## src/rtl/mult_div_if.sv

```systemverilog
// Handshake and data bundle between the core and the multiply/divide unit.
interface mult_div_if;
    logic        start;
    logic [1:0]  op;
    logic [31:0] rs_data;
    logic [31:0] rt_data;
    logic        hi_we;
    logic        lo_we;
    logic        busy;
    logic        done;
    logic [31:0] hi;
    logic [31:0] lo;

    modport master (
        output start, op, rs_data, rt_data, hi_we, lo_we,
        input  busy, done, hi, lo
    );

    modport slave (
        input  start, op, rs_data, rt_data, hi_we, lo_we,
        output busy, done, hi, lo
    );
endinterface

```

## src/rtl/mult_div_unit.sv

```systemverilog
// Iterative HI/LO multiply/divide unit: 32 radix-2 steps per operation.
// Operands are reduced to magnitudes on start; signs are re-applied in FIX.
// Build option: define MULDIV_DIV_EN to include the restoring divider.
// Without it DIV/DIVU complete immediately as no-ops (HI/LO untouched).
//
// state | meaning
// IDLE  | waiting for start, MTHI/MTLO writes allowed
// CALC  | 32 iteration cycles, HI/LO held
// FIX   | sign correction and HI/LO write-back
module mult_div_unit (
    input  logic       clk,
    input  logic       rst_n,
    mult_div_if.slave  bus
);
    typedef enum logic [1:0] {IDLE, CALC, FIX} state_t;

    state_t      state;
    logic [4:0]  cnt;
    logic [63:0] prod;     // multiply: {partial, multiplier}; divide: {remainder, dividend/quotient}
    logic [31:0] opb;      // multiplicand or divisor magnitude
    logic        neg_q;
    logic        busy_r;
    logic        done_r;
    logic [31:0] hi_r;
    logic [31:0] lo_r;

    logic        signed_op;
    logic        a_neg;
    logic        b_neg;
    logic [31:0] abs_a;
    logic [31:0] abs_b;
    logic [32:0] mul_sum;
    logic [63:0] mul_next;
    logic [63:0] prod_neg;

    assign signed_op = ~bus.op[0];
    assign a_neg     = signed_op & bus.rs_data[31];
    assign b_neg     = signed_op & bus.rt_data[31];
    assign abs_a     = a_neg ? (~bus.rs_data + 32'd1) : bus.rs_data;
    assign abs_b     = b_neg ? (~bus.rt_data + 32'd1) : bus.rt_data;

    // Shift-add: conditionally add the multiplicand, then shift right keeping the carry.
    assign mul_sum   = {1'b0, prod[63:32]} + (prod[0] ? {1'b0, opb} : 33'd0);
    assign mul_next  = {mul_sum, prod[31:1]};
    assign prod_neg  = ~prod + 64'd1;

`ifdef MULDIV_DIV_EN
    logic        is_div;
    logic        neg_r;
    logic        div_zero;
    logic [32:0] div_shift;
    logic [32:0] div_diff;
    logic [63:0] div_next;
    logic [31:0] rem_fix;
    logic [31:0] quo_fix;

    // Restoring step; with a zero divisor the dividend simply shifts into the
    // remainder, which is why HI ends up as rs_data once the sign is restored.
    assign div_shift = {prod[63:32], prod[31]};
    assign div_diff  = div_shift - {1'b0, opb};
    assign div_next  = div_diff[32] ? {div_shift[31:0], prod[30:0], 1'b0}
                                    : {div_diff[31:0],  prod[30:0], 1'b1};
    assign rem_fix   = neg_r ? (~prod[63:32] + 32'd1) : prod[63:32];
    assign quo_fix   = div_zero ? 32'hFFFF_FFFF
                     : (neg_q ? (~prod[31:0] + 32'd1) : prod[31:0]);
`endif

    assign bus.busy = busy_r;
    assign bus.done = done_r;
    assign bus.hi   = hi_r;
    assign bus.lo   = lo_r;

    // Control FSM with registered busy/done and the iteration datapath.
    always_ff @(posedge clk or negedge rst_n) begin
        if (!rst_n) begin
            state    <= IDLE;
            cnt      <= 5'd0;
            prod     <= 64'd0;
            opb      <= 32'd0;
            neg_q    <= 1'b0;
            busy_r   <= 1'b0;
            done_r   <= 1'b0;
            hi_r     <= 32'd0;
            lo_r     <= 32'd0;
`ifdef MULDIV_DIV_EN
            is_div   <= 1'b0;
            neg_r    <= 1'b0;
            div_zero <= 1'b0;
`endif
        end else begin
            done_r <= 1'b0;
            case (state)
                IDLE: begin
                    if (bus.start) begin
`ifdef MULDIV_DIV_EN
                        state    <= CALC;
                        busy_r   <= 1'b1;
                        cnt      <= 5'd0;
                        prod     <= {32'd0, abs_a};
                        opb      <= abs_b;
                        neg_q    <= a_neg ^ b_neg;
                        is_div   <= bus.op[1];
                        neg_r    <= a_neg;
                        div_zero <= (bus.rt_data == 32'd0);
`else
                        if (!bus.op[1]) begin
                            state  <= CALC;
                            busy_r <= 1'b1;
                            cnt    <= 5'd0;
                            prod   <= {32'd0, abs_a};
                            opb    <= abs_b;
                            neg_q  <= a_neg ^ b_neg;
                        end else begin
                            done_r <= 1'b1;
                        end
`endif
                    end else begin
                        if (bus.hi_we) hi_r <= bus.rs_data;
                        if (bus.lo_we) lo_r <= bus.rs_data;
                    end
                end
                CALC: begin
`ifdef MULDIV_DIV_EN
                    prod <= is_div ? div_next : mul_next;
`else
                    prod <= mul_next;
`endif
                    cnt <= cnt + 5'd1;
                    if (cnt == 5'd31) state <= FIX;
                end
                FIX: begin
                    state  <= IDLE;
                    busy_r <= 1'b0;
                    done_r <= 1'b1;
                    cnt    <= 5'd0;
`ifdef MULDIV_DIV_EN
                    if (is_div) begin
                        hi_r <= rem_fix;
                        lo_r <= quo_fix;
                    end else begin
                        {hi_r, lo_r} <= neg_q ? prod_neg : prod;
                    end
`else
                    {hi_r, lo_r} <= neg_q ? prod_neg : prod;
`endif
                end
                default: state <= IDLE;
            endcase
        end
    end
endmodule

```

## src/flat_wrapper.sv

```systemverilog
// flat-port wrapper written by rule: the top's interface ports become plain ports
module mult_div_unit_flat 
  (clk, rst_n, bus_start, bus_op, bus_rs_data, bus_rt_data, bus_hi_we, bus_lo_we, bus_busy, bus_done, bus_hi, bus_lo);
  mult_div_if bus_i ();
  input  logic clk;
  input  logic rst_n;
  input wire logic [$bits(bus_i.start)-1:0] bus_start;
  input wire logic [$bits(bus_i.op)-1:0] bus_op;
  input wire logic [$bits(bus_i.rs_data)-1:0] bus_rs_data;
  input wire logic [$bits(bus_i.rt_data)-1:0] bus_rt_data;
  input wire logic [$bits(bus_i.hi_we)-1:0] bus_hi_we;
  input wire logic [$bits(bus_i.lo_we)-1:0] bus_lo_we;
  output wire logic [$bits(bus_i.busy)-1:0] bus_busy;
  output wire logic [$bits(bus_i.done)-1:0] bus_done;
  output wire logic [$bits(bus_i.hi)-1:0] bus_hi;
  output wire logic [$bits(bus_i.lo)-1:0] bus_lo;
  assign bus_i.start = bus_start;
  assign bus_i.op = bus_op;
  assign bus_i.rs_data = bus_rs_data;
  assign bus_i.rt_data = bus_rt_data;
  assign bus_i.hi_we = bus_hi_we;
  assign bus_i.lo_we = bus_lo_we;
  assign bus_busy = bus_i.busy;
  assign bus_done = bus_i.done;
  assign bus_hi = bus_i.hi;
  assign bus_lo = bus_i.lo;
  mult_div_unit u_core (.clk(clk), .rst_n(rst_n), .bus(bus_i));
endmodule
```

## config.mk

```make
export PLATFORM = ihp-sg13g2
export DESIGN_NAME = mult_div_unit_flat
export DESIGN_NICKNAME = d
export VERILOG_FILES = /design/src/rtl/mult_div_if.sv /design/src/rtl/mult_div_unit.sv /design/src/flat_wrapper.sv
export SDC_FILE = /design/constraint.sdc
export NUM_CORES = 1
export LEC_CHECK = 0
export BUFFER_PORTS_ARGS = -buffer_cell sg13g2_buf_2
export CAP_MARGIN = 20
export CORE_MARGIN = 20
export CORE_UTILIZATION = 35
export DETAILED_ROUTE_END_ITERATION = 6
export GPL_TIMING_DRIVEN = 0
export PLACE_DENSITY = 0.48
export SYNTH_ARGS = -nofsm -noshare
export SYNTH_HDL_FRONTEND = slang
export SYNTH_SLANG_ARGS = --single-unit
```

## constraint.sdc

```tcl
create_clock -name clk -period 3.6 [get_ports clk]
set_clock_uncertainty 0.15 [all_clocks]
set_input_delay 0.9 -clock clk [delete_from_list [all_inputs] [get_ports clk]]
set_output_delay 0.9 -clock clk [all_outputs]
set_load 0.05 [all_outputs]
```

==> summary.txt, run 1 <==
Timing
  • Final Setup Violations: 0
  • Hold_ws: 130 ps
  • Max-fanout violation count: 1
  • Final Hold Viols: 0
  • Min Clock Period, post-route: approximately 3500 ps
  • Relative slew slack: between 80 and 90%
  • Slew @ Worst Pin: ~430 ps
  • Crit share post-route: between 90% and 100%
  • RSZ-0062 raised after global routing: true
  • Final-report max-slew violation count: 0
  • Fmax achieved: around 0.29 GHz

Status
  • Status: complete, but fails checks
  • Failing checks: max-fanout violations

Clock network
  • Clock buffer depth: 3
  • Skew-Pair Late Insertion Delay: 380 ps
  • Clock root buffer: buf_8
  • Cts bufs inserted: 49
  • Clock sinks: 170
  • CTS tree: built
  • CTS Hold Bufs: 0
  • CTS H-tree depth: 5
  • Reg clk slew, reported paths: 30 ps

Finish
  • Ant diodes: 0
  • Non-filler cells, final: between 1.5k and 2k
  • Area grow syn2layout: 17.2%
  • Layout Cell Area excl Fill: 25,300 µm²
  • Fillers: between 3k and 4k
  • Multi-input logic area: 11,800 µm²
  • Final Core Density: between 40% and 50%
  • Layout Nets: between 1.5k and 2k
  • Storage cell area: around 8300 µm²
  • Layout cell share with drive strength beyond 1: 10.7%

Synth
  • Yosys warns: 1
  • XOR/XNOR Fraction of Synth Area: 12.0%
  • Syn Nets: approximately 1.6k
  • Post-Syn Instances: 1,554
  • Area contributors post-synth: dfrbpq_1, o21ai_1, xnor2_1
  • Syn Std Cell Area: between 20,000 and 25,000 µm²
  • Synth Flop Type: dfrbpq_1
  • Post-synth cell types: 30
  • Most frequent cell after synthesis: o21ai_1
  • Avg Cell Area, Syn: 13.9 µm²
  • Multiplexer area fraction after synthesis: about 2.1%
  • Combinational family with the most area after synthesis: simple AND/OR/NAND/NOR gates
  • Post-synthesis simple-gate area fraction: a little over a fifth
  • Area leader, netlist: dfrbpq_1
  • Commonest cells in the netlist: o21ai_1, nand2_1, dfrbpq_1
  • Synth top area share: about two fifths
  • Post-synthesis compound-gate area fraction: approximately a fifth
  • #FFs+latches synth: 170
  • Register area share after synthesis: about two fifths

GRT
  • Grt ovf: 0
  • First-pass GRT wire length: ~94 mm
  • Antenna violations before repair: 0
  • Largest net degree at the start of global routing: 17
  • Vias in the first global route: roughly 12k
  • GRT Total Usage: 10.1%

Placed design
  • Placed cell count: between 1.5k and 2k
  • Routability cong.: about 0.53
  • Cell area after placement: ~24,000 µm²
  • HPWL after DPL: ~53 mm
  • Port Buffer Count: between 100 and 150

Routing
  • Via count: approximately 12k
  • Metal2 WL: 31.2 mm
  • Initial DRT Pass Iterations: 4
  • Metal3 wire len: roughly 30 mm
  • WL/cell: roughly 35 µm
  • DRT antenna net count: 0
  • Initial DRC count: 671
  • Via/cell ratio: 6.46
  • Max Used Layer: Metal5
  • WL final: 64.8 mm
  • WL Metal4: approximately 3.2 mm
  • DRC: 0

Power
  • VDD IR-drop max: between 5 and 6 mV
  • Sw Ratio: between 30% and 40%
  • Comb pwr share: between 40% and 50%
  • Sw Pwr: ~4.0 mW
  • PD cells: ~430 nW/µm²
  • Sequential power share: between 30% and 40%
  • Clock share of power: between 15 and 20%
  • Leak: about 2300 nW
  • Pint: between 6 and 7 mW

Critical path
  • CP startpoint kind: flip-flop
  • Peak per-stage delay on the critical path: 290 ps
  • Cell breakdown of the critical path: buf_4 > or4_1 > or4_1 > buf_4 > or4_1 > nor4_2 > nand4_1 > or4_1 > buf_2 > or4_1 > buf_4 > nor3_2 > buf_4 > buf_2 > nand3_1 > o21ai_1 > xnor2_1 > a221oi_1
  • Setup Crit Path Kind: reg -> reg
  • CP max FO: 8
  • Crit. End Element: flip-flop
  • Critical path's most frequent cell: or4_1
  • Crit path DAT: 3560 ps
  • Worst path slowest cell: or4_1
  • Req. time, crit path: approximately 3700 ps

Floorplanning
  • I/O pin count: about 140
  • Total die area: between 80,000 and 90,000 µm²
  • Num rows: 64
  • Chip Height: approximately 290 µm
  • Core Region: 60,000 µm²
  • Die X: ~290 µm
  • Well Taps: 0
  • Initial Util: roughly 36%

Worst hold path
  • HP Class: reg -> reg

Run
  • Max cap viols: 0
[path summary, 6_finish.rpt]
path                              startpoint                end  slack [ps]  cells past startpoint
hold / removal             u_core.bus.lo[14]  u_core.bus.lo[14]         130                      2
max in group asynchronous              rst_n    u_core.prod[26]        1540                      6
hold reg to reg            u_core.bus.lo[14]  u_core.bus.lo[14]         130                      2
setup / recovery              u_core.prod[0]  u_core.bus.hi[26]         130                     18
min in group asynchronous              rst_n     u_core.prod[1]         970                      3
setup reg to reg              u_core.prod[0]  u_core.bus.hi[26]         130                     18
[state kept, by name, indices dropped and copies added (netlist names)]
| name | flops |
|---|---|
| u_core.prod | 64 |
| u_core.bus.busy | 1 |
| u_core.state | 2 |
| u_core.opb | 32 |
| u_core.neg_q | 1 |
| u_core.bus.hi | 32 |
| u_core.bus.done | 1 |
| u_core.cnt | 5 |
| u_core.bus.lo | 32 |
[cells in the final DEF, fill, tap and decap left out, types with 38 or more instances in the layout]
cell type and instances:
buf_1 265, o21ai_1 212, nand2_1 184, dfrbpq_1 170
buf_2 141, nor2_1 138, xnor2_1 99, inv_1 79
xor2_1 79, a21oi_1 78, a22oi_1 73, nor3_1 40
nand3_1 38
[timing repair]
| item | in CTS | in global routing |
|---|---|---|
| endpoints found under the hold margin | 0 | 0 |
| setup endpoints to repair | 7 | 17 |
| gates resized for setup | 2 | 3 |
| setup buffers | 1 | 5 |
| pin swaps | 1 | 4 |
[through the flow]
step | setup WS (ps) | power, mW | TNS [ps]
3_3_place_gp | -144 | 8.62 | -453
4_1_cts | 50.5 | 10.8 | 0
3_5_place_dp | -196 | 8.82 | -684
6_report | 134 | 10.8 | 0
5_1_grt | -24.2 | 11.4 | -25.5
2_1_floorplan | 442 | 7.32 | 0
[metal layers]
| layer | global-route usage (%) | vias up |
|---|---|---|
| Metal4 | 0.390 | 4 |
| Metal5 | 0 | - |
| Metal1 | - | 6071 |
| Metal3 | 17.0 | 362 |
| Metal2 | 23.5 | 5670 |
[worst max-delay path: cells and delay by family (launching register included)]
| family | cells | cell delay, ps |
|---|---|---|
| xor+xnor | 1 | 130 |
| flops | 1 | 170 |
| compound gates | 2 | 330 |
| buf+inv | 6 | 710 |
| simple gates | 9 | 1830 |
[power groups by stage]
stage / logic, mW / registers [mW] / clock network, mW
after global placement: 4.40 / 4.22 / 0
after detailed placement: 4.62 / 4.21 / 0
after CTS: 4.64 / 4.19 / 2.02
final: 4.63 / 4.18 / 2.00
after floorplan: 2.67 / 4.64 / 0
after global routing: 5.09 / 4.26 / 2.10
[layout make-up]
cell class	instances	area share [%]
inverter	69	1.48
multi-input combinational	1167	46.6
timing repair buffer	262	8.51
clock inverter	10	0.215
sequential	170	32.9
buffer	148	4.37
clock buffer	49	5.94
[kinds of logic after synthesis]
| family | Yosys count |
|---|---|
| simple gates | 556 |
| compound gates | 408 |
| buf+inv | 217 |
| xor+xnor | 178 |
| flops | 170 |
| mux | 25 |
Power figures use the tool's default switching activity.
==> run 2: changes to the inputs <==
--- a/config.mk
+++ b/config.mk
@@ -5,13 +5,14 @@
 export SDC_FILE = /design/constraint.sdc
 export NUM_CORES = 1
 export LEC_CHECK = 0
+export ABC_CLOCK_PERIOD_IN_PS = 3300
 export BUFFER_PORTS_ARGS = -buffer_cell sg13g2_buf_2
 export CAP_MARGIN = 20
 export CORE_MARGIN = 20
-export CORE_UTILIZATION = 35
+export CORE_UTILIZATION = 41
 export DETAILED_ROUTE_END_ITERATION = 6
 export GPL_TIMING_DRIVEN = 0
-export PLACE_DENSITY = 0.48
+export PLACE_DENSITY = 0.55
 export SYNTH_ARGS = -nofsm -noshare
 export SYNTH_HDL_FRONTEND = slang
 export SYNTH_SLANG_ARGS = --single-unit
==> constraint.sdc (replaced) <==
create_clock -name clk -period 3.3 [get_ports clk]
set_clock_uncertainty 0.15 [all_clocks]
set_input_delay 0.825 -clock clk [delete_from_list [all_inputs] [get_ports clk]]
set_output_delay 0.825 -clock clk [all_outputs]
set_load 0.05 [all_outputs]
==> run 2 against run 1 <==
  * The run still ends with max-fanout violations unresolved
  * Count of clock-buffer cells in the layout is the same
  * Die area shrank 13%
  * Design area grew 1.2%
  * Clock power grew 11%
  * Combinational power grew 9.7%
  * Register-to-register slack lost 90 ps
  * Global-route usage grew 1.1 points
  * Via count grew 2.5%
  * Non-clock buffer count grew 27
  * Maximum frequency grew 6.5%
  * Core utilization grew 7.2 points
  * Sequential power grew 9.1%
  * Largest power group unchanged
==> summary.txt, run 2 (synthesis results as in run 1) <==
Floorplanning
  • Well Taps: 0 (unchanged)
  • I/O pin count: 137 (unchanged)
  • Total die area: 72,600 µm² (-13%)
  • Core Region: 51,900 µm² (-14%)
  • Die X: 269 µm (-6.6%)
  • Chip Height: 269 µm (-6.6%)
  • Initial Util: 41.6% (+5.6 points)
  • Num rows: 60 (-6.3%)

Timing
  • Slew @ Worst Pin: 399 ps (-33.3 ps)
  • Max-fanout violation count: 1 (unchanged)
  • Relative slew slack: 84.1% (+1.3 points)
  • Final Hold Viols: 0 (unchanged)
  • Fmax achieved: 0.307 GHz (+6.5%)
  • Crit share post-route: 98.6% (+2.3 points)
  • Final-report max-slew violation count: 0 (unchanged)
  • Min Clock Period, post-route: 3250 ps (-212 ps)
  • RSZ-0062 raised after global routing: true
  • Final Setup Violations: 0 (unchanged)
  • Final WS setup: 46.0 ps (-88.0 ps)

Critical path
  • Crit path DAT: 3330 ps (-230 ps)
  • CP max FO: 7 (-1)
  • Cell family with most CP delay: simple AND/OR/NAND/NOR gates
  • Worst Reg-to-Reg Cells: 19 (+1)
  • Worst path depth: 19 (+1)
  • Critical path's most frequent cell: or4_1
  • Worst path slowest cell: or4_1
  • Req. time, crit path: 3380 ps (-310 ps)
  • Setup Crit Path Kind: reg -> reg
  • Reg2Reg Setup Slack: 50 ps (-90 ps)
  • CP startpoint kind: flip-flop
  • Reg2reg end: u_core.bus.hi[20]
  • Cell breakdown of the critical path: buf_8 > or4_1 > or4_1 > buf_8 > or4_1 > nor4_2 > nand4_1 > or4_1 > buf_8 > or4_1 > buf_8 > nor3_2 > buf_4 > buf_16 > nand3_1 > buf_2 > o21ai_1 > xnor2_1 > a221oi_1
  • Crit. End Element: flip-flop
  • Buf/Inv on CP: 7 (+1)
  • Critical R2R Launch: u_core.prod[0]
  • Peak per-stage delay on the critical path: 280 ps (about the same)

Finish
  • Final Core Density: 49.4% (+7.2 points)
  • Commonest cells after routing, fill and taps aside: buf_1, o21ai_1, nand2_1
  • Top reg by flops: u_core.prod
  • Layout Nets: 1,965 (+1.4%)
  • Fillers: 3,167 (-18%)
  • Non-filler cells, final: 1,902 (+1.4%)
  • Largest register FFs: 64 (unchanged)
  • Area grow syn2layout: 18.7%
  • Ant diodes: 0 (unchanged)
  • Commonest non-fill, non-tap cell in the layout: buf_1
  • Layout cell share with drive strength beyond 1: 11.1% (+0.48 points)

GRT
  • Largest net degree at the start of global routing: 17 (unchanged)
  • Grt ovf: 0 (unchanged)
  • Vias in the first global route: 11.9k (-2.7%)
  • First-pass GRT wire length: 90.8 mm (-3.4%)
  • Antenna violations before repair: 0 (unchanged)
  • GRT Total Usage: 11.1% (+1.1 points)

Routing
  • DRT antenna net count: 0 (unchanged)
  • Initial DRT Pass Iterations: 4 (unchanged)
  • Via/cell ratio: 6.53 (+1.1%)
  • DRC: 0 (unchanged)
  • WL Metal4: 4.01 mm (+27%)
  • Metal2 WL: 29.6 mm (-5.3%)
  • Via count: 12.4k (+2.5%)
  • WL final: 62.6 mm (-3.4%)
  • WL/cell: 32.9 µm (-4.7%)
  • Metal3 wire len: 28.9 mm (-4.9%)
  • Initial DRC count: 927 (+38%)

Worst hold path
  • Hold Path Sink: u_core.bus.lo[7]
  • Worst Hold Launch: u_core.bus.lo[7]
  • HP Class: reg -> reg
  • Hold-critical path depth: 2 (unchanged)

Status
  • Status: complete, but fails checks
  • Failing checks: max-fanout violations

Clock network
  • Reg clk slew, reported paths: 30 ps (about the same)
  • CTS H-tree depth: 5 (unchanged)
  • Clock buffer depth: 3 (unchanged)
  • Clock sinks: 170 (unchanged)
  • Clock root buffer: buf_8
  • Skew-Pair Late Insertion Delay: 380 ps (about the same)
  • CTS tree: built
  • Cts bufs inserted: 49 (unchanged)

Placed design
  • Placed cell count: 1,809 (-0.055%)
  • Port Buffer Count: 134 (unchanged)
  • HPWL after DPL: 50.5 mm (-4.9%)
  • Worst slack at placement: -371 ps (-174 ps)
  • Routability cong.: 0.516 (-1.9%)

Power
  • PD cells: 463 nW/µm² (+8.2%)
  • VDD IR-drop max: 8.61 mV (+49%)
  • Total Power: 11.9 mW (+9.6%)
  • Leak: 1760 nW (-22%)

Run
  • Max cap viols: 0 (unchanged)
==> run 2: changes by cell type in the layout (fill, tap and decap cells not counted) <==
cell	delta
buf_1	+22
buf_16	+1
buf_2	+3
buf_4	-3
buf_8	+4
dfrbpq_1	-4
dfrbpq_2	+4
nand2_1	-1
nand2_2	+1
nor4_1	-2
nor4_2	+2
==> run 2: timing repair <==
| action | in CTS | in global routing |
|---|---|---|
| cloned | 0 | 0 |
| hold buffers | 0 | 0 |
| gates resized for setup | 5 | 18 |
| endpoints found under the setup margin | 22 | 34 |
| pin swaps | 5 | 23 |
| setup buffers | 4 | 30 |
==> run 2: routing by layer <==
metal / up-vias / global-route usage, % / part of all wire [%]
Metal1: 6113 / - / -
Metal5: - / 0 / 0.19
Metal2: 5777 / 26.8 / 47
Metal3: 510 / 18.3 / 46
Metal4: 14 / 0.374 / 6.4
==> run 2: area by class of cell <==
class | count | area [µm²] | area share [%]
repair buffers | 289 | 2400 | 9.34
multi-input cells | 1167 | 11800 | 46.1
clock buffers | 49 | 1500 | 5.87
inverters | 69 | 376 | 1.47
plain buffers | 148 | 1150 | 4.48
clock inverters | 10 | 54.4 | 0.212
flip-flops and latches | 170 | 8340 | 32.5
==> run 2: worst reg2reg max path: stages (launching register included) <==
cell and delay (ps):
dfrbpq_2 180, buf_8 80, or4_1 240, or4_1 190
buf_8 90, or4_1 190, nor4_2 130, nand4_1 200
or4_1 280, buf_8 100, or4_1 180, buf_8 90
nor3_2 140, buf_4 150, buf_16 80, nand3_1 70
buf_2 110, o21ai_1 110, xnor2_1 160, a221oi_1 190
==> run 2: worst max-delay path by stage <==
stage / end / from / slack, ps
after floorplan: u_core.prod[30] / bus_rs_data[1] / 220
after global routing: u_core.bus.hi[20] / u_core.prod[0] / -110
after detailed placement: u_core.prod[30] / bus_rs_data[0] / -370
after global placement: u_core.prod[30] / bus_rs_data[0] / -370
final: u_core.bus.hi[20] / u_core.prod[0] / 50
after CTS: u_core.bus.hi[20] / u_core.prod[1] / -30
==> run 2: metrics by stage <==
step | hold WS, ps | area, µm² | TNS, ps
after floorplan | 110 | 21600 | 0
after global placement | 121 | 22800 | -16870
after detailed placement | 126 | 23700 | -6610
after CTS | 134 | 25300 | -32.2
after global routing | 147 | 25600 | -359
final | 130 | 25600 | 0
==> run 2: where the power goes <==
group | switching [mW] | internal [mW]
Combinational | 3.24 | 1.84
Clock | 0.761 | 1.45
Sequential | 0.402 | 4.16
==> run 3: changes to the inputs <==
--- a/config.mk
+++ b/config.mk
@@ -9,10 +9,10 @@
 export BUFFER_PORTS_ARGS = -buffer_cell sg13g2_buf_2
 export CAP_MARGIN = 20
 export CORE_MARGIN = 20
-export CORE_UTILIZATION = 41
+export CORE_UTILIZATION = 35
 export DETAILED_ROUTE_END_ITERATION = 6
 export GPL_TIMING_DRIVEN = 0
-export PLACE_DENSITY = 0.55
+export PLACE_DENSITY = 0.48
 export SYNTH_ARGS = -nofsm -noshare
 export SYNTH_HDL_FRONTEND = slang
 export SYNTH_SLANG_ARGS = --single-unit
==> run 3 against run 2 <==
  * The flow still finishes with violations (max-fanout violations)
  * Critical path depth is the same
  * First-iteration DRC count shrank 22%
  * Maximum frequency grew 0.85%
  * Global-route usage shrank 1.1 points
  * Design area is essentially flat
  * Die area grew 15%
  * Worst setup slack gained 28 ps
  * Critical endpoint is now u_core.bus.hi[29]
  * Register-to-register slack gained 30 ps
  * Power is essentially flat
  * Hold slack is essentially flat
  * Combinational power is essentially flat
  * Routed wire length grew 3.9%
==> summary.txt, run 3 (synthesis results as in run 1) <==
Status
  • Status: complete, but fails checks
  • Failing checks: max-fanout violations

Finish
  • Layout Nets: 1,962 (-0.15%)
  • Commonest non-fill, non-tap cell in the layout: buf_1
  • Commonest cells after routing, fill and taps aside: buf_1, o21ai_1, nand2_1
  • Top reg by flops: u_core.prod
  • Layout Cell Area excl Fill: 25,600 µm² (about the same)
  • Area grow syn2layout: 18.7% (about the same)
  • Layout cell share with drive strength beyond 1: 11.1% (-0.088 points)
  • Largest register FFs: 64 (unchanged)
  • Ant diodes: 0 (unchanged)
  • Non-filler cells, final: 1,899 (-0.16%)

Floorplanning
  • Die X: 288 µm (+7.0%)
  • I/O pin count: 137 (unchanged)
  • Num rows: 64 (+6.7%)
  • Core Region: 60,000 µm² (+16%)
  • Total die area: 83,200 µm² (+15%)
  • Initial Util: 36.0% (-5.6 points)
  • Chip Height: 288 µm (+7.0%)
  • Well Taps: 0 (unchanged)

Critical path
  • Worst path slowest cell: or4_1
  • CP max FO: 6 (-1)
  • Cell breakdown of the critical path: buf_8 > or4_1 > or4_1 > buf_8 > or4_1 > nor4_2 > nand4_1 > or4_1 > buf_8 > or4_1 > buf_8 > nor3_2 > buf_2 > nand4_1 > buf_2 > or2_1 > o21ai_1 > xnor2_1 > a221oi_1
  • Peak per-stage delay on the critical path: 260 ps (-20 ps)
  • Crit. End Element: flip-flop
  • Crit path DAT: 3310 ps (-20 ps)
  • Critical path's most frequent cell: or4_1
  • Buf/Inv on CP: 6 (-1)
  • Cell family with most CP delay: simple AND/OR/NAND/NOR gates
  • Setup Crit Path Kind: reg -> reg
  • CP startpoint kind: flip-flop
  • Req. time, crit path: 3390 ps (about the same)

GRT
  • Vias in the first global route: 12.2k (+2.9%)
  • Grt ovf: 0 (unchanged)
  • Antenna violations before repair: 0 (unchanged)
  • First-pass GRT wire length: 94.1 mm (+3.6%)
  • GRT Total Usage: 10.1% (-1.1 points)
  • Largest net degree at the start of global routing: 17 (unchanged)

Run
  • Max cap viols: 0 (unchanged)

Placed design
  • Port Buffer Count: 134 (unchanged)
  • Placed cell count: 1,810 (+0.055%)
  • Routability cong.: 0.526 (+1.9%)
  • HPWL after DPL: 53.2 mm (+5.2%)
  • Cell area after placement: 23,700 µm² (about the same)

Power
  • Leak: 2260 nW (+28%)
  • PD cells: 463 nW/µm² (about the same)
  • VDD IR-drop max: 6.31 mV (-27%)

Routing
  • DRC: 0 (unchanged)
  • WL Metal4: 3.02 mm (-25%)
  • WL final: 65.0 mm (+3.9%)
  • WL/cell: 34.2 µm (+4.0%)
  • DRT antenna net count: 0 (unchanged)
  • Initial DRC count: 725 (-22%)
  • Initial DRT Pass Iterations: 4 (unchanged)
  • Via/cell ratio: 6.41 (-1.7%)
  • Via count: 12.2k (-1.9%)
  • Metal2 WL: 31.6 mm (+6.8%)
  • Metal3 wire len: 30.4 mm (+5.2%)

Clock network
  • Skew-Pair Late Insertion Delay: 380 ps (about the same)
  • Clock root buffer: buf_8
  • Cts bufs inserted: 49 (unchanged)
  • Clock sinks: 170 (unchanged)
  • CTS H-tree depth: 5 (unchanged)
  • CTS tree: built
  • Reg clk slew, reported paths: 30 ps (about the same)
  • Clock buffer depth: 3 (unchanged)

Timing
  • Fmax achieved: 0.310 GHz (+0.85%)
  • Final Hold Viols: 0 (unchanged)
  • RSZ-0062 raised after global routing: true
  • Crit share post-route: 97.8% (-0.83 points)
  • Slew @ Worst Pin: 454 ps (+55.8 ps)
  • Max-fanout violation count: 1 (unchanged)
  • Min Clock Period, post-route: 3230 ps (-27.5 ps)
  • Final Setup Violations: 0 (unchanged)
  • Final-report max-slew violation count: 0 (unchanged)
  • Relative slew slack: 81.9% (-2.2 points)

Worst hold path
  • HP Class: reg -> reg
run 3: cell types whose count changed in the layout (fill, tap and decap cells not counted), sizes merged:
cell  delta
buf      -3
run 3: power by group:
| group | internal (mW) | switching (mW) | total [mW] |
|---|---|---|---|
| sequential | 4.16 | 0.403 | 4.56 |
| clock | 1.45 | 0.742 | 2.19 |
| combinational | 1.84 | 3.25 | 5.10 |
run 3: final cells by class:
type,instances,area [µm²]
Fill cell,3872,34400
Multi-Input combinational cell,1167,11800
Sequential cell,170,8330
Timing Repair Buffer,286,2390
Clock buffer,49,1500
Buffer,148,1150
Inverter,69,376
Clock inverter,10,54.4
run 3: path summary, 6_finish.rpt:
check | from | to | slack, ps | cells after the start
worst max-delay path | u_core.prod[0] | u_core.bus.hi[29] | 70 | 19
worst min-delay path | u_core.bus.lo[14] | u_core.bus.lo[14] | 130 | 2
worst max register to register | u_core.prod[0] | u_core.bus.hi[29] | 70 | 19
max in group asynchronous | rst_n | u_core.prod[26] | 1350 | 6
worst min register to register | u_core.bus.lo[14] | u_core.bus.lo[14] | 130 | 2
min in group asynchronous | rst_n | u_core.prod[1] | 860 | 3
run 3: per-stage QoR:
stage | TNS (ps) | util [%] | total power, mW | hold slack [ps] | setup WS (ps)
CTS | -16.7 | 42.2 | 11.8 | 134 | -16.7
floorplan | 0 | - | 7.98 | 110 | 217
finish | 0 | 42.7 | 11.9 | 130 | 73.5
global route | -170 | 42.7 | 12.5 | 144 | -87.1
global placement | -23790 | 38.0 | 9.40 | 121 | -369
detailed placement | -7590 | 39.5 | 9.63 | 126 | -421
run 3: repair_timing:
action	in CTS	in global routing
endpoints found under the setup margin	26	29
gates resized for setup	5	15
hold buffers	0	0
setup buffers	6	24
pin swaps	7	22
run 3: metal layers:
metal	GRT usage [%]	vias to the layer above	share of wire (%)
Metal4	0.328	0	4.6
Metal5	0	-	0
Metal3	17.0	330	47
Metal1	-	6122	-
Metal2	23.6	5730	49
run 3: tightest hold or removal path, stage by stage, from the launching register on:
cell and delay [ps]:
dfrbpq_1 170, nand2_1 30, o21ai_1 40
